### config.mk
export PLATFORM = ihp-sg13g2
export DESIGN_NAME = uart_receiver
export DESIGN_NICKNAME = d
export VERILOG_FILES = /design/src/rtl/uart_pkg.sv /design/src/rtl/uart_sample_tick.sv /design/src/rtl/uart_receiver.sv
export SDC_FILE = /design/constraint.sdc
export NUM_CORES = 1
export LEC_CHECK = 0
export ABC_AREA = 1
export BUFFER_PORTS_ARGS = -buffer_cell sg13g2_buf_1
export CELL_PAD_IN_SITES_DETAIL_PLACEMENT = 0
export CELL_PAD_IN_SITES_GLOBAL_PLACEMENT = 1
export CORE_MARGIN = 20
export CORE_UTILIZATION = 35
export CTS_CLUSTER_SIZE = 6
export DETAILED_ROUTE_END_ITERATION = 8
export GPL_TIMING_DRIVEN = 0
export PLACE_DENSITY_LB_ADDON = 0.1
export SYNTH_ARGS = -nofsm -noshare
export SYNTH_HDL_FRONTEND = slang
export SYNTH_SLANG_ARGS = --single-unit
### constraint.sdc
create_clock -name clk -period 1.9 [get_ports clk]
set_clock_uncertainty 0.2 [all_clocks]
set_input_delay 0.095 -clock clk [delete_from_list [all_inputs] [get_ports clk]]
set_output_delay 0.095 -clock clk [all_outputs]
set_load 0.005 [all_outputs]
### src/rtl/uart_pkg.sv
// Shared UART definitions: baud divider table, receiver states, frame constants.
package uart_pkg;

    localparam int   DATA_BITS  = 8;
    localparam logic STOP_LEVEL = 1'b1;

    typedef enum logic [2:0] {
        IDLE   = 3'd0,
        START  = 3'd1,
        DATA   = 3'd2,
        PARITY = 3'd3,
        STOP   = 3'd4
    } rx_state_t;

    // clk cycles per oversample tick at 50 MHz, 16 ticks per bit
    function automatic logic [13:0] baud_div(input logic [2:0] sel);
        logic [13:0] d;
        case (sel)
            3'd0:    d = 14'd10417;
            3'd1:    d = 14'd2604;
            3'd2:    d = 14'd651;
            3'd3:    d = 14'd326;
            3'd4:    d = 14'd163;
            3'd5:    d = 14'd81;
            3'd6:    d = 14'd54;
            default: d = 14'd27;
        endcase
        return d;
    endfunction

endpackage

### src/rtl/uart_sample_tick.sv
// Oversample tick generator: one-clk pulse every baud_div(baud_select) clks.
module uart_sample_tick
    import uart_pkg::*;
(
    input  logic       clk,
    input  logic       reset,
    input  logic [2:0] baud_select,
    output logic       tick
);

    logic [13:0] cnt;
    logic [13:0] lim;

    assign tick = (cnt == lim);

    // the limit is reloaded only on wrap so a rate change never cuts a period short
    always_ff @(posedge clk or negedge reset) begin
        if (!reset) begin
            cnt <= '0;
            lim <= '0;
        end else if (tick) begin
            cnt <= '0;
            lim <= baud_div(baud_select) - 14'd1;
        end else begin
            cnt <= cnt + 14'd1;
        end
    end

endmodule

### src/rtl/uart_receiver.sv
// UART receive path: 8 data bits LSB first, even parity, 1 stop bit,
// 16x oversampled, one-clk valid strobe with parity/framing flags.
module uart_receiver
    import uart_pkg::*;
#(
    parameter int OVERSAMPLE  = 16,
    parameter int SYNC_STAGES = 2
) (
    input  logic       clk,
    input  logic       reset,
    input  logic [2:0] baud_select,
    input  logic       Rx_EN,
    input  logic       RxD,
    output logic [7:0] Rx_DATA,
    output logic       Rx_VALID,
    output logic       Rx_PERROR,
    output logic       Rx_FERROR
);

    localparam int             SW  = $clog2(OVERSAMPLE);
    localparam logic [SW-1:0]  MID = SW'(OVERSAMPLE / 2 - 1);
    localparam logic [2:0]     LAST_BIT = 3'(DATA_BITS - 1);

    logic                   tick;
    logic [SYNC_STAGES-1:0] sync_q;
    logic                   rxd_s;

    rx_state_t     state, state_n;
    logic [SW-1:0] scnt, scnt_n;
    logic [2:0]    bidx, bidx_n;
    logic [7:0]    shreg, shreg_n;
    logic          perr_q, perr_n;
    logic          ferr_q, ferr_n;
    logic          armed, armed_n;
    logic [7:0]    data_n;
    logic          valid_n;
    logic          pout_n;
    logic          fout_n;

    uart_sample_tick u_tick (
        .clk         (clk),
        .reset       (reset),
        .baud_select (baud_select),
        .tick        (tick)
    );

    always_ff @(posedge clk or negedge reset) begin
        if (!reset) begin
            sync_q <= '1;
        end else begin
            sync_q <= {sync_q[SYNC_STAGES-2:0], RxD};
        end
    end

    assign rxd_s = sync_q[SYNC_STAGES-1];

    always_ff @(posedge clk or negedge reset) begin
        if (!reset) begin
            state     <= IDLE;
            scnt      <= '0;
            bidx      <= '0;
            shreg     <= '0;
            perr_q    <= 1'b0;
            ferr_q    <= 1'b0;
            armed     <= 1'b1;
            Rx_DATA   <= '0;
            Rx_VALID  <= 1'b0;
            Rx_PERROR <= 1'b0;
            Rx_FERROR <= 1'b0;
        end else begin
            state     <= state_n;
            scnt      <= scnt_n;
            bidx      <= bidx_n;
            shreg     <= shreg_n;
            perr_q    <= perr_n;
            ferr_q    <= ferr_n;
            armed     <= armed_n;
            Rx_DATA   <= data_n;
            Rx_VALID  <= valid_n;
            Rx_PERROR <= pout_n;
            Rx_FERROR <= fout_n;
        end
    end

    // scnt keeps running through the frame, so every scnt==MID after the
    // start-bit check lands one full bit later, at the next mid-bit point
    always_comb begin
        state_n = state;
        scnt_n  = scnt;
        bidx_n  = bidx;
        shreg_n = shreg;
        perr_n  = perr_q;
        ferr_n  = ferr_q;
        armed_n = armed;
        data_n  = Rx_DATA;
        valid_n = 1'b0;
        pout_n  = Rx_PERROR;
        fout_n  = Rx_FERROR;

        if (tick && rxd_s) begin
            armed_n = 1'b1;
        end

        if (!Rx_EN) begin
            state_n = IDLE;
        end else begin
            unique case (state)
                IDLE: begin
                    if (!rxd_s && armed) begin
                        state_n = START;
                        scnt_n  = '0;
                        bidx_n  = '0;
                        perr_n  = 1'b0;
                        ferr_n  = 1'b0;
                    end
                end
                START: begin
                    if (tick) begin
                        scnt_n = scnt + 1'b1;
                        if (scnt == MID) begin
                            state_n = rxd_s ? IDLE : DATA;
                        end
                    end
                end
                DATA: begin
                    if (tick) begin
                        scnt_n = scnt + 1'b1;
                        if (scnt == MID) begin
                            shreg_n[bidx] = rxd_s;
                            bidx_n        = bidx + 3'd1;
                            if (bidx == LAST_BIT) begin
                                state_n = PARITY;
                            end
                        end
                    end
                end
                PARITY: begin
                    if (tick) begin
                        scnt_n = scnt + 1'b1;
                        if (scnt == MID) begin
                            perr_n  = rxd_s ^ (^shreg);
                            state_n = STOP;
                        end
                    end
                end
                STOP: begin
                    if (tick) begin
                        scnt_n = scnt + 1'b1;
                        if (scnt == MID) begin
                            ferr_n  = (rxd_s != STOP_LEVEL);
                            data_n  = shreg;
                            pout_n  = perr_q;
                            fout_n  = (rxd_s != STOP_LEVEL);
                            valid_n = 1'b1;
                            state_n = IDLE;
                            if (!rxd_s) begin
                                armed_n = 1'b0;
                            end
                        end
                    end
                end
                default: state_n = IDLE;
            endcase
        end
    end

endmodule
==> metrics.cfg, run 1 <==
[run_status]
outcome = finished with violations
violations = max-fanout violations

[layout]
drive_gt1_share_pct = 9.27
syn2layout_area_growth_pct = 15.6
stdcell_count = 410
fin_nets = 414
fin_area_sq_um = 6160
n_antenna_cell = 0

[clock_network]
cts_made_buffers = 17
clock_latency_ns = 0.33
clk_pin_slew_ns = 0.03
cts_setup_buffers = 0
cts_tree = done
htreeDepth = 4
root_buffer = buf_4
clock_path_buffers = 2
clkSinkCount = 59

[sta]
fin_tns_setup_ns = 0
finalCritPeriodShare_pct = 88.5
setup_viol = 0
drv_slew = 0
fmax_mhz = 594
rsz0062_at_grt = no
hold_ws_ns = 0.0273
relSlewSlack_pct = 88.5
hold_violations = 0
tightest_slew_ns = 0.288
period_needed_ns = 1.68
drv_fanout = 1

[floorplanning]
io_pins = 18
chipHeight_um = 163
die-width_um = 163
start_util_pct = 37.0
row_count = 31
die-area_sq_um = 26700
n_tap_cell = 0
coreArea_sq_um = 14400

[placed_design]
gp_congestion = 0.471
dpl_cell_area_sq_um = 5560
dp_hpwl_um = 6980
placedCellCount = 380
portBuffers = 17

[power_and_ir_drop]
power.total_uw = 2970
max-vdd-ir-drop_mv = 4.43
p_leak_uw = 0.534
cellPowerDensity_nw_per_um2 = 482

[yosys]
synth_compound_area_share_pct = 7.18
synthesis.nets = 355
synth_sequential_area_ratio_pct = 54.3
synthMuxAreaShare_pct = 0
syn_area_sq_um = 5330
avgSynthCellArea_sq_um = 15.3
ys_warn_count = 1
synthSimpleGateAreaFrac_pct = 26.5
syn-instance-count = 348
synth_comb_area_leader = simple AND/OR/NAND/NOR gates
ys_ff_latch = 59
synth_xor_area_share_pct = 5.45
synth.distinct_cells = 24

[grt]
grt_pass1_wl_um = 15100
grt.overflow.total = 0
grt_use_total_pct = 5.13
grt_max_degree = 17
grt_pass1_vias = 2466
antenna_found_initial = 0

[route]
drc = 0
vias_per_cell = 5.69
drt_iter0_drc = 87
ant_nets = 0
finalWirelength_um = 9200
vias = 2333
wl_per_cell_um = 22.4
drt-pass1-iter-count = 4

[worst_setup_path]
cp_common_cell = buf_4
crit_type = flip-flop to flip-flop
crit_start = u_tick.cnt[9]
critPathCapture = Rx_DATA[6]
worstPathRequired_ns = 1.90
r2r_cells = 11
startpoint_type = flip-flop
timing.rr.start = u_tick.cnt[9]
end_kind = flip-flop
slowest_delay_ns = 0.21
r2r-end = Rx_DATA[6]
critPathMaxFanout = 8
cp_data_arrival_time_ns = 1.68
r2r_slack_ns = 0.22
slowest_stage = dfrbpq_1
cp_cell_sequence = xnor2_1, nand4_1, nor3_2, nand3_1, buf_4, inv_1, nand3_1, buf_2, buf_4, buf_4, o21ai_1

[hold_path]
hold_class = input port to flip-flop
min_from = RxD

[flow_run]
cap_violations = 0

timing repair:
action	in CTS	in global routing
setup endpoints to repair	8	20
hold buffers	8	0
gates resized for setup	2	10
endpoints found under the hold margin	22	0
pin swaps	0	3
critical path, delay by kind of cell (launching register included):
family                 cells  cell delay, ns
XOR/XNOR                   1            0.11
AO/OA/AOI/OAI              1            0.09
buffers and inverters      5            0.46
flip-flops                 1            0.21
AND/OR/NAND/NOR            4            0.48
stage by stage:
stage / util, % / setup WS, ns
final: 42.8 / 0.218
after global placement: 37.9 / -0.130
after global routing: 42.8 / 0.00464
after floorplan: - / 0.463
after detailed placement: 38.6 / -0.0100
after CTS: 42.5 / 0.0410
cells in the mapped netlist:
cell type	instances	area, sq um
a21o_1	1	12.7
a21oi_1	13	118
a22oi_1	4	43.4
and3_1	1	12.7
buf_1	3	21.8
buf_2	1	9.07
buf_4	2	29.0
dfrbpq_1	59	2890
inv_1	52	283
inv_2	1	7.26
nand2_1	73	530
nand2_2	2	21.8
nand2b_1	3	27.2
nand3_1	23	209
nand4_1	8	87.1
nor2_1	28	203
nor2b_1	4	36.3
nor2b_2	1	12.7
nor3_1	20	181
nor3_2	5	81.6
nor4_1	1	10.9
o21ai_1	23	209
xnor2_1	16	232
xor2_1	4	58.1
state kept, by name (all words and copies together) (netlist names):
signal / count
u_tick.lim: 12
perr_q: 1
state: 3
bidx: 3
Rx_FERROR: 1
shreg: 8
u_tick.cnt: 14
Rx_VALID: 1
Rx_DATA: 8
armed: 1
Rx_PERROR: 1
sync_q: 2
scnt: 4
worst min-delay path by stage:
stage          slack [ns]  depth (start not counted)         to
2_1_floorplan       -0.05                          1  sync_q[0]
3_3_place_gp        -0.01                          0  sync_q[1]
3_5_place_dp        -0.01                          0  sync_q[1]
4_1_cts              0.01                          3  sync_q[0]
5_1_grt              0.02                          3  sync_q[0]
6_report             0.03                          3  sync_q[0]
layout by cell type (no fill, tap or decap), drive strengths merged:
master,n
a22oi,4
nor2,28
nand3,23
xnor2,16
xor2,4
nand2,75
nand2b,3
dlygate4sd3,8
nand4,8
nor2b,5
nor4,1
dfrbpq,59
nor3,25
and3,1
buf,55
a21o,1
inv,58
a21oi,13
o21ai,23
kinds of logic after synthesis:
logic type	count (synthesis)
simple gates	169
flops	59
buf+inv	59
compound gates	41
xor+xnor	20
per-layer routing:
layer,share of wire (%),global-route usage [%],wire [um],up-vias
Metal1,-,-,-,1299
Metal4,0.88,0,81,0
Metal3,42,8.05,3880,12
Metal2,57,13.0,5240,1022
Metal5,0,0,0,-
power by group:
| part | internal (uW) | switching, uW |
|---|---|---|
| logic | 68.6 | 139 |
| clock network | 641 | 363 |
| registers | 1720 | 31.5 |
area by class of cell:
type,count,area [sq um]
clock buffer,17,392
buffer,6,67.1
sequential,59,2890
timing repair buffer,40,379
fill,925,8240
clock inverter,5,27.2
inverter,53,292
multi-input combinational,230,2110
Note: power is estimated with default switching activity, not from simulation.
==> run 2, diff against run 1 <==
Settings changed: REMOVE_ABC_BUFFERS from default to 1.
==> run 2 against run 1 <==
  * The flow still finishes with violations (max-fanout violations)
  * Worst setup slack worse by 0.043 ns
  * Sequential share of layout area down 0.069 points
  * Register-to-register slack worse by 0.04 ns
  * Core utilization rose by 0.063 points
  * Sequential power is essentially flat
  * First-iteration DRC count shrank 23%
  * Global-route usage is 0.22 points lower
  * Die area unchanged
  * Worst hold slack improved by 0.0042 ns
  * Design area increased by 0.15%
  * Sequential cell count is the same
  * Clock power is essentially flat
==> metrics.cfg, run 2 (synthesis gave the netlist of run 1 again) <==
[run_status]
outcome = finished with violations
violations = max-fanout violations

[layout]
fin_nets = 419  ; +1.2%
layout_common_cells = nand2_1, dfrbpq_1, inv_1
seq_area_sq_um = 2890  ; unchanged
final_common_cell = nand2_1
drive_gt1_share_pct = 8.43  ; -0.83 points
stdcell_count = 415  ; +1.2%
final_util_pct = 42.8  ; +0.063 points
top_regs = u_tick.cnt: 14 flops, u_tick.lim: 12 flops
regMostFlops = u_tick.cnt
n_antenna_cell = 0  ; unchanged
largest_reg_flops = 14  ; unchanged
multi_input_comb_area_sq_um = 2110  ; -0.17%
syn2layout_area_growth_pct = 15.8
n_fill_cell = 896  ; -3.1%

[placed_design]
placedCellCount = 379  ; -0.26%
gp_congestion = 0.471  ; +0.11%
portBuffers = 17  ; unchanged
dp_hpwl_um = 6820  ; -2.3%

[floorplanning]
start_util_pct = 37.0  ; unchanged
die-width_um = 163  ; unchanged
coreArea_sq_um = 14400  ; unchanged
row_count = 31  ; unchanged
chipHeight_um = 163  ; unchanged
io_pins = 18  ; unchanged
die-area_sq_um = 26700  ; unchanged
n_tap_cell = 0  ; unchanged

[hold_path]
hold_depth = 3  ; unchanged
hold_class = input port to flip-flop

[worst_setup_path]
crit_type = flip-flop to flip-flop
critPathMaxFanout = 8  ; unchanged
worstPathRequired_ns = 1.89  ; about the same
cp_data_arrival_time_ns = 1.71  ; +0.03 ns
end_kind = flip-flop
startpoint_type = flip-flop
r2r_cells = 10  ; -1

[clock_network]
clock_latency_ns = 0.33  ; about the same
root_buffer = buf_4
htreeDepth = 4  ; unchanged
clock_path_buffers = 2  ; unchanged
cts_tree = done
clk_pin_slew_ns = 0.03  ; about the same
cts_made_buffers = 17  ; unchanged
clkSinkCount = 59  ; unchanged

[sta]
drv_fanout = 1  ; unchanged
hold_violations = 0  ; unchanged
drv_slew = 0  ; unchanged
fin_tns_setup_ns = 0  ; unchanged
period_needed_ns = 1.72  ; +0.0425 ns
rsz0062_at_grt = no
finalCritPeriodShare_pct = 90.8  ; +2.2 points
setup_viol = 0  ; unchanged
hold_ws_ns = 0.0314  ; +0.00417 ns
relSlewSlack_pct = 89.4  ; +0.88 points
tightest_slew_ns = 0.266  ; -0.0221 ns
fmax_mhz = 580  ; -2.5%

[route]
drc = 0  ; unchanged
wl_metal2_um = 5100  ; -2.7%
drt-pass1-iter-count = 4  ; unchanged
vias = 2360  ; +1.2%
finalWirelength_um = 9090  ; -1.2%
drt_iter0_drc = 67  ; -23%
vias_per_cell = 5.69  ; about the same
ant_nets = 0  ; unchanged
wl_metal4_um = 97  ; +20%
wl_per_cell_um = 21.9  ; -2.4%
metal3WireLength_um = 3890  ; +0.39%

[grt]
grt_pass1_wl_um = 14500  ; -3.9%
grt_max_degree = 17  ; unchanged
antenna_found_initial = 0  ; unchanged
grt.overflow.total = 0  ; unchanged
grt_use_total_pct = 4.90  ; -0.22 points
grt_pass1_vias = 2365  ; -4.1%

[power_and_ir_drop]
swShare_pct = 18.0  ; -0.033 points
p_leak_uw = 0.541  ; +1.2%
p_seq_share_pct = 59.2  ; about the same
max-vdd-ir-drop_mv = 6.75  ; +52%
p_clk_share_pct = 33.9  ; about the same
p_switching_uw = 532  ; -0.38%
cellPowerDensity_nw_per_um2 = 480  ; -0.34%
combPwrFrac_pct = 6.9  ; about the same
power.total_uw = 2960  ; -0.19%
internal_power_uw = 2430  ; -0.15%

[flow_run]
cap_violations = 0  ; unchanged

run 2: layer usage:
layer   part of all wire [%]  global-route usage [%]
Metal2                    56                    12.2
Metal3                    43                    7.87
Metal4                   1.1                       0
Metal5                     0                       0
run 2: final cells by class:
cell class | instances | share of cell area (%)
Inverter | 53 | 4.71
Sequential cell | 59 | 46.9
Clock inverter | 5 | 0.441
Timing Repair Buffer | 51 | 7.47
Multi-Input combinational cell | 230 | 34.2
Clock buffer | 17 | 6.35
run 2: worst paths after layout:
check | end | slack [ns] | startpoint
worst max-delay path | u_tick.lim[0] | 0.18 | u_tick.cnt[0]
worst min-delay path | sync_q[0] | 0.03 | RxD
worst max register to register | u_tick.lim[0] | 0.18 | u_tick.cnt[0]
worst min register to register | Rx_DATA[0] | 0.09 | Rx_DATA[0]
max in group asynchronous | u_tick.cnt[0] | 0.83 | reset
min in group asynchronous | scnt[2] | 0.05 | reset
run 2: critical path, stage by stage, from the launching register on:
cell and delay [ns]:
dfrbpq_1 0.21, xor2_1 0.13, nor4_2 0.12, nor2b_2 0.18, nand2_2 0.06, buf_1 0.13
inv_1 0.11, buf_4 0.15, buf_4 0.13, nand3_1 0.10, o21ai_1 0.06
run 2: what timing repair did:
item,CTS,global route
hold endpoints to repair,20,0
setup buffers,1,6
hold buffers,7,0
setup endpoints to repair,19,7
gates resized for setup,6,6
pin swaps,1,7
run 2: power by group through the flow:
stage / Sequential, uW / Combinational [uW] / Clock [uW]
floorplan: 1760 / 134 / 0
global placement: 1780 / 191 / 0
detailed placement: 1770 / 196 / 0
CTS: 1750 / 205 / 1030
global route: 1760 / 235 / 1080
finish: 1750 / 203 / 1000
run 2: stage by stage:
stage	cell area [sq um]	setup WS, ns
finish	6170	0.175
global route	6170	0.00496
CTS	6090	0.00223
detailed placement	5540	-0.454
global placement	5390	-0.669
floorplan	5270	0.0488
==> run 3, diff against run 2 <==
Settings changed: GPL_TIMING_DRIVEN 0 to default, REMOVE_ABC_BUFFERS 1 to default.
==> run 3 against run 2 <==
  * The flow still finishes with violations (max-fanout violations)
  * Count of clock-buffer cells in the layout stayed put
  * Clock power hardly changed
  * Global-route usage is 0.25 points higher
  * Critical path depth is 1 lower
  * Combinational power is 4% higher
  * Worst hold slack better by 0.0018 ns
  * Critical endpoint is now shreg[0]
  * Largest cell class unchanged
==> metrics.cfg, run 3 (synthesis gave the netlist of run 1 again) <==
[run_status]
outcome = finished with violations
violations = max-fanout violations

[layout]
top_regs = u_tick.cnt: 14 flops, u_tick.lim: 12 flops
n_fill_cell = 915  ; +2.1%
fin_nets = 418  ; -0.24%
drive_gt1_share_pct = 7.49  ; -0.95 points
largest_reg_flops = 14  ; unchanged
n_antenna_cell = 0  ; unchanged
syn2layout_area_growth_pct = 15.4
fin_area_sq_um = 6150  ; -0.35%
layout_common_cells = nand2_1, dfrbpq_1, inv_1
final_common_cell = nand2_1
regMostFlops = u_tick.cnt

[placed_design]
dpl_cell_area_sq_um = 5560  ; +0.49%
gp_congestion = 0.470  ; -0.30%
portBuffers = 17  ; unchanged
dp_hpwl_um = 6980  ; +2.4%

[sta]
finalCritPeriodShare_pct = 89.5  ; -1.2 points
hold_violations = 0  ; unchanged
fmax_mhz = 588  ; +1.4%
tightest_slew_ns = 0.284  ; +0.0182 ns
drv_fanout = 1  ; unchanged
drv_slew = 0  ; unchanged
period_needed_ns = 1.70  ; -0.0236 ns
relSlewSlack_pct = 88.7  ; -0.72 points
setup_viol = 0  ; unchanged
rsz0062_at_grt = no
fin_tns_setup_ns = 0  ; unchanged

[worst_setup_path]
end_kind = flip-flop
worstPathRequired_ns = 1.92  ; +0.03 ns
critPathMaxFanout = 6  ; -2
crit_type = flip-flop to flip-flop
startpoint_type = flip-flop
cp_data_arrival_time_ns = 1.72  ; about the same
r2r_slack_ns = 0.20  ; +0.02 ns

[route]
wl_per_cell_um = 22.1  ; +0.72%
ant_nets = 0  ; unchanged
vias_per_cell = 5.75  ; +1.0%
drc = 0  ; unchanged
drt-pass1-iter-count = 4  ; unchanged
drt_iter0_drc = 106  ; +58%
vias = 2379  ; +0.81%
finalWirelength_um = 9130  ; +0.47%

[grt]
grt_use_total_pct = 5.15  ; +0.25 points
grt_max_degree = 17  ; unchanged
grt_pass1_wl_um = 15200  ; +4.4%
grt.overflow.total = 0  ; unchanged
antenna_found_initial = 0  ; unchanged
grt_pass1_vias = 2513  ; +6.3%

[clock_network]
htreeDepth = 4  ; unchanged
clock_latency_ns = 0.33  ; about the same
root_buffer = buf_4
clkSinkCount = 59  ; unchanged
clk_pin_slew_ns = 0.03  ; about the same
cts_made_buffers = 17  ; unchanged
clock_path_buffers = 2  ; unchanged
cts_tree = done

[power_and_ir_drop]
p_leak_uw = 0.538  ; -0.49%
cellPowerDensity_nw_per_um2 = 484  ; +0.88%
max-vdd-ir-drop_mv = 4.96  ; -27%

[hold_path]
hold_class = input port to flip-flop

[floorplanning]
coreArea_sq_um = 14400  ; unchanged
row_count = 31  ; unchanged
die-area_sq_um = 26700  ; unchanged
io_pins = 18  ; unchanged
chipHeight_um = 163  ; unchanged
die-width_um = 163  ; unchanged
start_util_pct = 37.0  ; unchanged
n_tap_cell = 0  ; unchanged

[flow_run]
cap_violations = 0  ; unchanged

## run 3: cell types whose count changed in the layout (fill, tap and decap cells not counted)
cell	previous run	this run
dlygate4sd3_1	7	9
nor3_2	6	5
buf_4	4	2
buf_1	38	37
nor4_1	0	1
nor3_1	19	20
nor4_2	1	0
## run 3: metrics by stage
stage               cells  power [uW]  utilization [%]  hold slack, ns  setup WS, ns
detailed placement    382        1970             38.6        -0.00955         0.179
global route          414        3100             42.7          0.0285       0.00171
global placement      382        1970             38.6         -0.0108         0.179
CTS                   413        3000             42.6          0.0191         0.170
finish                414        2980             42.7          0.0333         0.199
floorplan             348        1900                -         -0.0542         0.463
## run 3: routing by layer
layer   share of wire [%]  wire length (um)  global-route usage [%]
Metal5                  0                 0                       0
Metal2                 57              5190                    13.4
Metal4                1.2               114                       0
Metal3                 42              3820                    7.86
## run 3: power by group
group / switching (uW) / internal, uW
logic: 141 / 71.0
registers: 32.1 / 1720
clock network: 368 / 641
## run 3: cell type report
type,count,area [sq um],share of cell area [%]
sequential,59,2890,47.0
clock inverter,5,27.2,0.443
inverter,53,290,4.72
clock buffer,17,392,6.38
timing repair buffer,50,457,7.44
multi-input combinational,230,2090,34.0
## run 3: repair_timing
item / in CTS / in global routing
setup endpoints to repair: 0 / 5
endpoints found under the hold margin: 27 / 0
gates resized for setup: 0 / 1
hold buffers: 9 / 0
setup buffers: 0 / 1
## run 3: worst paths after layout
| kind | end | start | cells after the start |
|---|---|---|---|
| min reg2reg | Rx_DATA[6] | Rx_DATA[6] | 2 |
| min in group asynchronous | shreg[4] | reset | 2 |
| max in group asynchronous | u_tick.lim[2] | reset | 4 |
| max reg2reg | shreg[0] | u_tick.cnt[6] | 9 |
| min | sync_q[0] | RxD | 3 |
| max | shreg[0] | u_tick.cnt[6] | 9 |
## run 3: worst max-delay path, cell delays in order, from the launching register on
cell and delay (ns):
dfrbpq_1 0.22, xnor2_1 0.11, nand4_1 0.13, nor3_1 0.20, nand3_1 0.14, buf_1 0.16, nor3_1 0.24, nand2_1 0.09
nand2_1 0.04, nand2_1 0.04
